## src/rtl/asym_fifo_pkg.sv

```systemverilog
// Shared types and helpers for the asymmetric (wide-write, narrow-read) FIFO.
// Imported by asym_fifo_ctrl and asym_fifo.
package asym_fifo_pkg;

    typedef enum logic [1:0] {
        OP_NONE,
        OP_RD,
        OP_WR,
        OP_RW
    } fifo_op_t;

    function automatic logic is_pow2(input int v);
        return (v > 0) && ((v & (v - 1)) == 0);
    endfunction

endpackage

```

## src/rtl/asym_fifo_ctrl.sv

```systemverilog
// Pointer, occupancy and flag control for asym_fifo.
// ASYM_FIFO_LEVEL_EN adds level / almost_full / almost_empty outputs.
module asym_fifo_ctrl
    import asym_fifo_pkg::*;
#(
    parameter int RATIO      = 2,
    parameter int ADDR_WIDTH = 3,
    parameter int ALMOST_GAP = 2
) (
    input  logic                  clk,
    input  logic                  reset,
    input  logic                  wr,
    input  logic                  rd,
    output logic [ADDR_WIDTH-1:0] w_addr,
    output logic [ADDR_WIDTH-1:0] r_addr,
    output logic                  wr_en,
    output logic                  full,
    output logic                  empty,
    output logic                  wr_err,
    output logic                  rd_err
`ifdef ASYM_FIFO_LEVEL_EN
   ,output logic [ADDR_WIDTH:0]   level,
    output logic                  almost_full,
    output logic                  almost_empty
`endif
);

    localparam int DEPTH = 2 ** ADDR_WIDTH;
    localparam int CW    = ADDR_WIDTH + 1;

    localparam logic [CW-1:0]         DEPTH_C = CW'(DEPTH);
    localparam logic [CW-1:0]         RATIO_C = CW'(RATIO);
    // RATIO == DEPTH truncates to 0, which is the correct modular step
    localparam logic [ADDR_WIDTH-1:0] STEP_C  = ADDR_WIDTH'(RATIO);

    if (ALMOST_GAP < 0) begin : g_bad_gap
        $error("asym_fifo_ctrl: ALMOST_GAP must be non-negative");
    end

    logic [ADDR_WIDTH-1:0] wr_ptr;
    logic [ADDR_WIDTH-1:0] rd_ptr;
    logic [CW-1:0]         count;
    logic [CW-1:0]         count_next;
    logic [CW-1:0]         free;
    logic                  wr_acc;
    logic                  rd_acc;
    fifo_op_t              op;

    assign free  = DEPTH_C - count;
    assign full  = free < RATIO_C;
    assign empty = count == '0;

    // Both requests judged on pre-cycle state only
    assign wr_acc = wr && !full;
    assign rd_acc = rd && !empty;

    always_comb begin
        op = OP_NONE;
        unique case ({wr_acc, rd_acc})
            2'b01:   op = OP_RD;
            2'b10:   op = OP_WR;
            2'b11:   op = OP_RW;
            default: op = OP_NONE;
        endcase
    end

    always_comb begin
        count_next = count;
        unique case (op)
            OP_RD:   count_next = count - CW'(1);
            OP_WR:   count_next = count + RATIO_C;
            OP_RW:   count_next = count + RATIO_C - CW'(1);
            default: count_next = count;
        endcase
    end

    always_ff @(posedge clk or posedge reset) begin
        if (reset) begin
            wr_ptr <= '0;
            rd_ptr <= '0;
            count  <= '0;
            wr_err <= 1'b0;
            rd_err <= 1'b0;
        end else begin
            if (wr_acc)
                wr_ptr <= wr_ptr + STEP_C;
            if (rd_acc)
                rd_ptr <= rd_ptr + ADDR_WIDTH'(1);
            count  <= count_next;
            wr_err <= wr && full;
            rd_err <= rd && empty;
        end
    end

    assign w_addr = wr_ptr;
    assign r_addr = rd_ptr;
    assign wr_en  = wr_acc;

`ifdef ASYM_FIFO_LEVEL_EN
    assign level        = count;
    assign almost_full  = 32'(free) <= ALMOST_GAP;
    assign almost_empty = count < RATIO_C;
`endif

endmodule

```

## src/rtl/asym_fifo.sv

```systemverilog
// Width-converting FIFO: RATIO-lane write word in, one lane out (FWFT).
// ASYM_FIFO_LEVEL_EN exposes level, almost_full and almost_empty.
module asym_fifo
    import asym_fifo_pkg::*;
#(
    parameter int DATA_WIDTH = 8,
    parameter int RATIO      = 2,
    parameter int ADDR_WIDTH = 3,
    parameter int ALMOST_GAP = 2
) (
    input  logic                        clk,
    input  logic                        reset,
    input  logic                        wr,
    input  logic [DATA_WIDTH*RATIO-1:0] w_data,
    input  logic                        rd,
    output logic [DATA_WIDTH-1:0]       r_data,
    output logic                        full,
    output logic                        empty,
    output logic                        wr_err,
    output logic                        rd_err
`ifdef ASYM_FIFO_LEVEL_EN
   ,output logic [ADDR_WIDTH:0]         level,
    output logic                        almost_full,
    output logic                        almost_empty
`endif
);

    localparam int DEPTH = 2 ** ADDR_WIDTH;

    if (!is_pow2(RATIO) || RATIO > DEPTH) begin : g_bad_ratio
        $error("asym_fifo: RATIO must be a power of 2 and <= DEPTH");
    end

    logic [ADDR_WIDTH-1:0] w_addr;
    logic [ADDR_WIDTH-1:0] r_addr;
    logic                  wr_en;
    logic [DATA_WIDTH-1:0] mem [DEPTH];

    asym_fifo_ctrl #(
        .RATIO      (RATIO),
        .ADDR_WIDTH (ADDR_WIDTH),
        .ALMOST_GAP (ALMOST_GAP)
    ) u_ctrl (
        .clk          (clk),
        .reset        (reset),
        .wr           (wr),
        .rd           (rd),
        .w_addr       (w_addr),
        .r_addr       (r_addr),
        .wr_en        (wr_en),
        .full         (full),
        .empty        (empty),
        .wr_err       (wr_err),
        .rd_err       (rd_err)
`ifdef ASYM_FIFO_LEVEL_EN
       ,.level        (level),
        .almost_full  (almost_full),
        .almost_empty (almost_empty)
`endif
    );

    // w_addr is RATIO-aligned, so lanes never straddle the wrap point
    always_ff @(posedge clk) begin
        if (wr_en) begin
            for (int i = 0; i < RATIO; i++)
                mem[w_addr + ADDR_WIDTH'(i)] <= w_data[i*DATA_WIDTH +: DATA_WIDTH];
        end
    end

    assign r_data = mem[r_addr];

endmodule

```

## config.mk

```make
export PLATFORM = asap7
export DESIGN_NAME = asym_fifo
export DESIGN_NICKNAME = d
export VERILOG_FILES = /design/src/rtl/asym_fifo_pkg.sv /design/src/rtl/asym_fifo_ctrl.sv /design/src/rtl/asym_fifo.sv
export SDC_FILE = /design/constraint.sdc
export NUM_CORES = 1
export LEC_CHECK = 0
export ABC_AREA = 1
export BUFFER_PORTS_ARGS = -buffer_cell BUFx4_ASAP7_75t_R
export CORE_UTILIZATION = 36
export CORNER = TC
export CTS_BUF_LIST = BUFx8_ASAP7_75t_R
export CTS_CLUSTER_SIZE = 16
export DETAILED_ROUTE_END_ITERATION = 6
export PLACE_DENSITY_LB_ADDON = 0.15
export SYNTH_ARGS = -nofsm -noshare
export SYNTH_HDL_FRONTEND = slang
export SYNTH_HIERARCHICAL = 1
export SYNTH_MINIMUM_KEEP_SIZE = 0
export SYNTH_SLANG_ARGS = --single-unit
```

## constraint.sdc

```tcl
# times in ps, capacitances in fF
create_clock -name clk -period 375 [get_ports clk]
set_clock_uncertainty 10 [all_clocks]
set_input_delay 37.5 -clock clk [delete_from_list [all_inputs] [get_ports clk]]
set_output_delay 37.5 -clock clk [all_outputs]
set_load 0.5 [all_outputs]
```

# Yosys cells after proc, flatten, opt, wreduce, memory -nomap -nowiden
# Memories as Yosys holds them, arrays and structs flattened.
# Index checks and enable logic that the tools add are counted.
# totals
regBits,12
ramBits,64
out_inout_bits,12
memories,1
# classes
n_addsub,7
magnitude_cmp,1
n_eq_ne,6
muxes,4
n_reduce_logical,8
# memory_table
name,words,word_bits,read_ports,rd_ports_with_merged_regs,wr,line,text
mem,8,8,1,0,2,asym_fifo.sv:37,logic [DATA_WIDTH-1:0] mem [DEPTH];
# op_table
operator,n
4-bit case mux with 3 select lines,1
"2-bit == test, second input constant",4
"4-bit by 1-bit subtractor with 4-bit output, second input constant",2
"3-bit by 1-bit adder with 3-bit output, second input constant",2
2-bit case mux with 3 select lines,1
"4-bit by 2-bit adder with 4-bit output, second input constant",1
"2-bit by 1-bit == test with 1-bit output, second input constant",2
1-bit logical AND,4
4-bit zero test,1
"4-bit by 2-bit less-than comparator with 1-bit output, second input constant",1
"4-bit subtractor, first input constant",1
"3-bit by 2-bit adder with 3-bit output, second input constant",1
3-bit nonzero test,1
1-bit zero test,2
1-bit two-way mux,2

# Depth between registers and ports, before layout
# Gate-level depths: netlist (run 1).
# logic_depth
ltp_word,8
mapped_depth,14
mapped_depth_nobuf,10

# Modules after synthesis
# The synthesis (run 1) kept the hierarchy.
# by_module_without_submodules
mod,instances,cells_each,area_each_um2
asym_fifo,1,608,72.958
asym_fifo_ctrl,1,82,11.781

# Worst setup path after synthesis (run 1)
# No wires, ideal clock.
# synth_timing
path_type,register to register
startpoint,register u_ctrl.count[1]
endpoint,memory mem[1][5]
arrival_time_ps,346.0
required_time_ps,344.2
setup_slack_ps,-1.9
stages_incl_launch_ff,15
n_path_buf,5
cell_sequence,DFFASRHQNx1 > BUFx12f > NOR2x2 > NAND2x1 > NAND2x1 > AOI21x1 > BUFx4f > BUFx4f > INVx3 > NOR2x1 > BUFx4f > NAND2x2 > BUFx6f > AND2x2 > OAI21x1
# synth_lines
item,line,text
from (decl),asym_fifo_ctrl.sv:42,logic [CW-1:0] count;
from (signal assigned),asym_fifo_ctrl.sv:89,count <= count_next;
to (decl),asym_fifo.sv:37,

# Worst setup path after layout (run 1)
# layout_timing
startpoint,register u_ctrl.rd_ptr[0] (netlist: u_ctrl/r_addr[0])
endpoint,output port r_data[2]
# layout_between
elab_chain_cells,1
# layout_lines
item,line,text
from (decl),asym_fifo_ctrl.sv:41,logic [ADDR_WIDTH-1:0] rd_ptr;
from (signal assigned),asym_fifo_ctrl.sv:88,rd_ptr <= rd_ptr + ADDR_WIDTH'(1);
memory read 8 x 8 bit,-,
to (decl),asym_fifo.sv:16,"output logic [DATA_WIDTH-1:0] r_data,"
# No other way between the ends.

==> results of run 1 <==
==> worst max-delay path: stages (launching register included) <==
cell and delay, ps:
DFFASRHQNx1_ASAP7_75t_R 59, INVx2_ASAP7_75t_R 16, BUFx10_ASAP7_75t_R 32, AND2x2_ASAP7_75t_R 41, NOR2x1_ASAP7_75t_R 13, OAI21x1_ASAP7_75t_R 14, NAND2x1_ASAP7_75t_R 24, BUFx4_ASAP7_75t_R 28
==> stage by stage <==
stage,hold slack [ps],area [sq um],power [mW]
2_1_floorplan,29.10,85.21,1.466
3_3_place_gp,52.69,90.18,1.613
3_5_place_dp,52.79,90.18,1.619
4_1_cts,5.249,92.58,1.811
5_1_grt,4.932,92.76,1.884
6_report,6.070,92.76,1.809
==> state kept, by name, summed over array words and instances (netlist names) <==
| register | cells |
|---|---|
| mem | 64 |
| u_ctrl/rd_err | 1 |
| u_ctrl/wr_err | 1 |
| u_ctrl/r_addr | 3 |
| u_ctrl/count | 4 |
| u_ctrl/w_addr | 2 |
==> placed cells by master, fill, tap and decap left out, types with 15 or more instances in the layout <==
cell type and instances:
AND2x2_ASAP7_75t_R 54, AO21x1_ASAP7_75t_R 25, AOI21x1_ASAP7_75t_R 42, BUFx3_ASAP7_75t_R 15, BUFx4_ASAP7_75t_R 31, DFFHQNx1_ASAP7_75t_R 64
INVx1_ASAP7_75t_R 73, NAND2x1_ASAP7_75t_R 99, NAND2x2_ASAP7_75t_R 15, NAND3x1_ASAP7_75t_R 35, NOR2x1_ASAP7_75t_R 63, NOR3x1_ASAP7_75t_R 33
OAI21x1_ASAP7_75t_R 101
==> area by class of cell <==
cell class / instances / area (sq um)
inverter: 91 / 4.389
tap: 112 / 3.266
tie: 12 / 0.5249
fill: 1218 / 138.3
clock inverter: 5 / 0.3353
multi-input combinational: 489 / 54.16
clock buffer: 11 / 1.925
timing repair buffer: 52 / 5.322
sequential: 75 / 22.83
==> logic make-up (layout without fill, tap and decap cells) <==
group                  count (synthesis)  after routing  synth area share (%)
flip-flops                            75             75                 26.94
XOR/XNOR                               9              9                 1.721
other                                  2             12                0.1032
AO/OA/AOI/OAI                        171            171                 22.73
AND/OR/NAND/NOR                      309            309                 39.47
buffers and inverters                124            159                 9.033
==> report_power, final <==
| group | switching [mW] | internal [mW] |
|---|---|---|
| combinational | 0.696 | 0.424 |
| clock | 0.0917 | 0.104 |
| sequential | 0.0499 | 0.444 |
==> metal layers <==
layer / part of all wire (%) / vias up / wire length (microns) / GRT usage, %
M7: 0 / - / 0 / 0
M6: 0 / 0 / 0 / 0
M5: 1.8 / 0 / 37 / 1.611
M4: 3.3 / 37 / 66 / 1.751
M3: 53 / 155 / 1074 / 18.20
M2: 42 / 3165 / 840 / 19.21
M1: - / 2254 / - / -
==> what timing repair did <==
item | 4_1_cts | 5_1_grt
setup endpoints to repair | 0 | 8
hold buffers | 2 | 0
hold endpoints to repair | 4 | 0
setup buffers | 0 | 1
gates resized for setup | 0 | 3
==> how the worst min path moves through the flow <==
stage | cells after the start | endpoint | from | slack (ps)
3_5_place_dp | 2 | mem[5][4] | mem[5][4] | 53
5_1_grt | 3 | u_ctrl/wr_err | wr | 5
4_1_cts | 3 | u_ctrl/wr_err | wr | 5
3_3_place_gp | 2 | mem[5][3] | mem[5][3] | 53
6_report | 3 | u_ctrl/wr_err | wr | 6
2_1_floorplan | 1 | u_ctrl/count[0] | reset | 29
==> impl_table.tex, run 1 <==
\begin{tabular}{lr}
\hline
Metric & Value \\
\hline
\multicolumn{2}{l}{\textbf{Status}} \\
Result of the run & finished, final reports clean \\
\multicolumn{2}{l}{\textbf{Die}} \\
Die Span X & 17.34 microns \\
Std cell rows & 56 \\
Total I/O pin count & 32 \\
Initial core utilization & a little under two fifths \\
Area of the core & between 200 and 250 sq um \\
Floorplan die area & 300.7 sq um \\
Chip height & approximately 17 microns \\
\multicolumn{2}{l}{\textbf{Synthesis}} \\
Sequential area share after synthesis & a little over a quarter \\
Yosys top cell area share & 22.02\% \\
Library cells used by synthesis & 29 \\
FF+latch count, synth & 75 \\
Warning count from the yosys run & 33 \\
Most frequently used flop master after synthesis & DFFHQNx1\_ASAP7\_75t\_R \\
Most used standard cell by instance count after synthesis & OAI21x1\_ASAP7\_75t\_R \\
Number of standard cells after synthesis & 690 \\
Fraction of registers with async set or reset after synthesis & 14.67\% \\
Top cells by count, synth & OAI21x1\_ASAP7\_75t\_R (101), NAND2x1\_ASAP7\_75t\_R (99), INVx1\_ASAP7\_75t\_R (74), DFFHQNx1\_ASAP7\_75t\_R (64), NOR2x1\_ASAP7\_75t\_R (63) \\
Synthesized area divided by synthesized cell count & $\sim$0.12 sq um \\
Synth top area cells & DFFHQNx1\_ASAP7\_75t\_R (22\%), OAI21x1\_ASAP7\_75t\_R (14\%), NAND2x1\_ASAP7\_75t\_R (10\%), NAND3x1\_ASAP7\_75t\_R (6.6\%), NOR2x1\_ASAP7\_75t\_R (6.5\%) \\
Library cell occupying the most area in the post-synthesis netlist & DFFHQNx1\_ASAP7\_75t\_R \\
Cell area after synthesis & roughly 85 sq um \\
\multicolumn{2}{l}{\textbf{GRT}} \\
Maximum number of pins on one net before global-route repair & slightly below 50 \\
Wire length of the first global-routing pass & a little over 3000 microns \\
Overflow left after global routing & 0 \\
Total global routing track utilization & $\sim$8.4\% \\
Vias in the first global route & 5,439 \\
\multicolumn{2}{l}{\textbf{Final layout}} \\
Utilization after layout & about two fifths \\
Net count, final & 750 \\
Non-filler cells, final & between 800 and 900 \\
Share of post-route cells with drive strength above 1 & 23.95\% \\
Number of diodes & 0 \\
Growth of design area from synthesis to finish & 9.463\% \\
\multicolumn{2}{l}{\textbf{Clock tree}} \\
Clk pin slew, worst setup/hold paths & around 17 ps \\
Longest Clk Path Bufs & 2 \\
Clk sink count & between 70 and 80 \\
Number of buffers added by the clock tree synthesis step & 9 \\
Maximum level of the CTS H-tree & 3 \\
Cell at the root of the clock tree & BUFx8\_ASAP7\_75t\_R \\
Clock Latency Late Sink & roughly 55 ps \\
Clock tree from TritonCTS & built \\
\multicolumn{2}{l}{\textbf{Placement}} \\
Dpl ws & between 30 and 40 ps \\
Placed wire-length estimate after detailed placement & $\sim$1500 microns \\
Placed instance count & just over 800 \\
Number of buffers added on ports & 31 \\
RePlAce Congestion & $\sim$0.58 \\
\multicolumn{2}{l}{\textbf{STA}} \\
Number of setup violations in the final report & 0 \\
Max Clk Rate & 2805 MHz \\
Tightest slew margin relative to the limit & a little over a fifth \\
Final period util & between 90\% and 100\% \\
Post-layout worst setup margin & 18.52 ps \\
Min cycle time layout & roughly 360 ps \\
Total negative slack for setup checks & 0 ps \\
Hold Vio Cnt, Final & 0 \\
Max-slew violations & 0 \\
Unrepaired setup endpoints after global routing & false \\
Tightest Pin Transition & around 250 ps \\
\multicolumn{2}{l}{\textbf{Power}} \\
Static Leakage & between 60 and 70 nW \\
Worst vdd ir & about 5300 uV \\
Power density cells & 19,510 mW/mm\^{}2 \\
\multicolumn{2}{l}{\textbf{Critical path}} \\
Crit path arrival time & between 300 and 400 ps \\
Kind of capture point of the worst setup path & primary output \\
R2r worst-path depth & 11 \\
Critical path launch point type & flip-flop \\
Launch point of the critical path & u\_ctrl/r\_addr[0] \\
R2R Setup Slk & 34 ps \\
Startpoint of the worst-slack reg-to-reg timing path & u\_ctrl/count[2] \\
Largest fanout on the critical path & 48 \\
Critical path endpoint & r\_data[2] \\
Reg2reg end & mem[0][0] \\
Data required time at the worst endpoint & approximately 330 ps \\
Crit Path Class & reg2out \\
\multicolumn{2}{l}{\textbf{Detailed routing}} \\
Total iterations of the first detailed-routing run & 4 \\
Sum of routed wire length over all layers & 2017 microns \\
Drt first-iter violations & 82 \\
Routed length per instance & approximately 2.4 microns \\
Vias per std cell & $\sim$6.6 \\
Antenna viol nets, final & 0 \\
Total DRC errors in the routed layout & 0 \\
Count of vias placed by the detailed router & between 5,000 and 6,000 \\
\multicolumn{2}{l}{\textbf{Flow run}} \\
Max-cap check violation count & 0 \\
\multicolumn{2}{l}{\textbf{Min path}} \\
Classification of the worst-slack hold path & in2reg \\
\hline
\end{tabular}
Note: power is estimated with default switching activity, not from simulation.
==> run 2, diff against run 1 <==
--- a/config.mk
+++ b/config.mk
@@ -7,6 +7,7 @@
 export LEC_CHECK = 0
 export ABC_AREA = 1
 export BUFFER_PORTS_ARGS = -buffer_cell BUFx4_ASAP7_75t_R
+export CORE_ASPECT_RATIO = 0.9
 export CORE_UTILIZATION = 36
 export CORNER = TC
 export CTS_BUF_LIST = BUFx8_ASAP7_75t_R
==> impl_table.tex, run 2 (synthesis gave the netlist of run 1 again) <==
\begin{tabular}{lr}
\hline
Metric & Value \\
\hline
\multicolumn{2}{l}{\textbf{Final layout}} \\
Number of diodes & 0 \\
Biggest register & mem \\
Number of fillers in the final layout & approximately 1,200 \\
Most frequent standard cell in the layout excluding fill and tap cells & OAI21x1\_ASAP7\_75t\_R \\
Most frequent cells in the layout & OAI21x1\_ASAP7\_75t\_R (101), NAND2x1\_ASAP7\_75t\_R (99), INVx1\_ASAP7\_75t\_R (73) \\
Net count, final & roughly 750 \\
Largest register FFs & 64 \\
Share of post-route cells with drive strength above 1 & 24.15\% \\
FF+latch area & 22.83 sq um \\
Growth of design area from synthesis to finish & 9.050\% \\
Multi-input logic area & around 54 sq um \\
Post-route design area & about 92 sq um \\
\multicolumn{2}{l}{\textbf{STA}} \\
Max-slew violations & 0 \\
Total negative slack for setup checks & 0 ps \\
Tightest Pin Transition & between 200 and 250 ps \\
Number of setup violations in the final report & 0 \\
Final period util & a little over nine tenths \\
Post-layout worst setup margin & between 10 and 15 ps \\
Min cycle time layout & $\sim$360 ps \\
Max Clk Rate & around 2800 MHz \\
Unrepaired setup endpoints after global routing & false \\
Hold Vio Cnt, Final & 0 \\
Tightest slew margin relative to the limit & roughly 28\% \\
\multicolumn{2}{l}{\textbf{Critical path}} \\
Startpoint of the worst-slack reg-to-reg timing path & u\_ctrl/count[2] \\
Crit path arrival time & about 310 ps \\
Most frequent cell on the critical path & OAI21x1\_ASAP7\_75t\_R \\
CP max-delay cell & DFFASRHQNx1\_ASAP7\_75t\_R \\
R2r worst-path depth & 10 \\
R2R Setup Slk & between 15 and 20 ps \\
Critical path launch point type & flip-flop \\
Dominant delay contributor by cell family on the critical path & buffers and inverters \\
Kind of capture point of the worst setup path & primary output \\
Reg2reg end & mem[0][5] \\
Crit Path Class & reg2out \\
Data required time at the worst endpoint & between 300 and 400 ps \\
Delay of the slowest critical-path stage & between 60 and 70 ps \\
Largest fanout on the critical path & 10 \\
Number of buffer and inverter stages on the critical path & 4 \\
Worst path cell trace & INVx1 -> INVx2 -> BUFx4f -> OAI21x1 -> NOR2x1 -> OAI21x1 -> NAND2x1 -> BUFx4 \\
\multicolumn{2}{l}{\textbf{Detailed routing}} \\
Length of routed M4 wiring & 139 microns \\
Detail Route M3 WL & just under 900 microns \\
Total iterations of the first detailed-routing run & 3 \\
Sum of routed wire length over all layers & roughly 2000 microns \\
Drt first-iter violations & 96 \\
Antenna viol nets, final & 0 \\
Vias per std cell & 6.731 \\
Count of vias placed by the detailed router & approximately 5,700 \\
Routed length per instance & around 2.4 microns \\
Total DRC errors in the routed layout & 0 \\
Length of routed wiring on M2 & 968 microns \\
\multicolumn{2}{l}{\textbf{Power}} \\
Total power after layout & 1.803 mW \\
Power density cells & slightly below 20,000 mW/mm\^{}2 \\
Static Leakage & 67.17 nW \\
Worst vdd ir & just under 6000 uV \\
\multicolumn{2}{l}{\textbf{Clock tree}} \\
Maximum level of the CTS H-tree & 3 \\
Clk pin slew, worst setup/hold paths & 17 ps \\
Longest Clk Path Bufs & 2 \\
Clock Latency Late Sink & roughly 55 ps \\
Number of buffers added by the clock tree synthesis step & 9 \\
Clock tree from TritonCTS & built \\
Clk sink count & between 70 and 80 \\
Number of post-CTS setup repair buffers & 0 \\
Cell at the root of the clock tree & BUFx8\_ASAP7\_75t\_R \\
\multicolumn{2}{l}{\textbf{Die}} \\
Area of the core & roughly 230 sq um \\
Std cell rows & 53 \\
Floorplan die area & roughly 300 sq um \\
Chip height & $\sim$17 microns \\
Total I/O pin count & 32 \\
Initial core utilization & a little under two fifths \\
Die Span X & approximately 18 microns \\
\multicolumn{2}{l}{\textbf{Placement}} \\
Number of buffers added on ports & 31 \\
Placed wire-length estimate after detailed placement & about 1500 microns \\
RePlAce Congestion & 0.5726 \\
DP Area & 90.09 sq um \\
Dpl ws & between 15 and 20 ps \\
\multicolumn{2}{l}{\textbf{GRT}} \\
Overflow left after global routing & 0 \\
Maximum number of pins on one net before global-route repair & 35 \\
Vias in the first global route & 5,264 \\
Total global routing track utilization & under 10\% \\
Wire length of the first global-routing pass & approximately 3000 microns \\
\multicolumn{2}{l}{\textbf{Flow run}} \\
Max-cap check violation count & 0 \\
\multicolumn{2}{l}{\textbf{Min path}} \\
Classification of the worst-slack hold path & in2reg \\
Hold Crit Start & wr \\
Endpoint with the worst hold slack & u\_ctrl/wr\_err \\
Hold Path Depth & 3 \\
\multicolumn{2}{l}{\textbf{Status}} \\
Result of the run & finished, final reports clean \\
\hline
\end{tabular}
-- run 2: final cells by class --
cell class / instances / area share, %
Sequential cell: 75 / 24.71
Clock inverter: 7 / 0.5838
Tap cell: 106 / 3.345
Multi-Input combinational cell: 489 / 58.61
Timing Repair Buffer: 54 / 5.759
Tie cell: 12 / 0.5680
Inverter: 91 / 4.718
Clock buffer: 9 / 1.704
-- run 2: timing repair --
action	CTS	global route
endpoints found under the setup margin	0	5
gates resized for setup	0	2
hold buffers	2	0
hold endpoints to repair	9	0
-- run 2: per-stage QoR --
step	util [%]	cells	hold slack (ps)
global route	40.00	843	5.534
finish	40.00	843	6.478
floorplan	-	700	29.10
detailed placement	38.99	825	53.23
global placement	38.99	825	52.64
CTS	39.97	843	5.169
-- run 2: where the power goes --
part	internal (mW)	leakage, nW	switching (mW)
registers	0.444	16.6	0.0533
logic	0.423	47.9	0.696
clock network	0.0893	2.74	0.0975
-- run 2: metal layers --
metal	part of all wire, %	GRT usage, %
M2	48	22.87
M3	44	14.42
M4	6.9	2.571
M5	1.1	1.388
M6	0	0
M7	0	0
-- run 2: worst max-delay path by stage --
stage / startpoint / endpoint / cells past startpoint
after floorplan: u_ctrl/count[1] / mem[3][5] / 14
after global placement: u_ctrl/count[2] / mem[0][3] / 9
after detailed placement: u_ctrl/count[2] / mem[0][0] / 9
after CTS: u_ctrl/r_addr[1] / r_data[7] / 8
after global routing: u_ctrl/r_addr[1] / r_data[7] / 8
final: u_ctrl/r_addr[1] / r_data[6] / 8
-- run 2: worst min-delay path, stage by stage --
cell and delay, ps:
BUFx4_ASAP7_75t_R 23, INVx1_ASAP7_75t_R 13, NOR2x1_ASAP7_75t_R 13
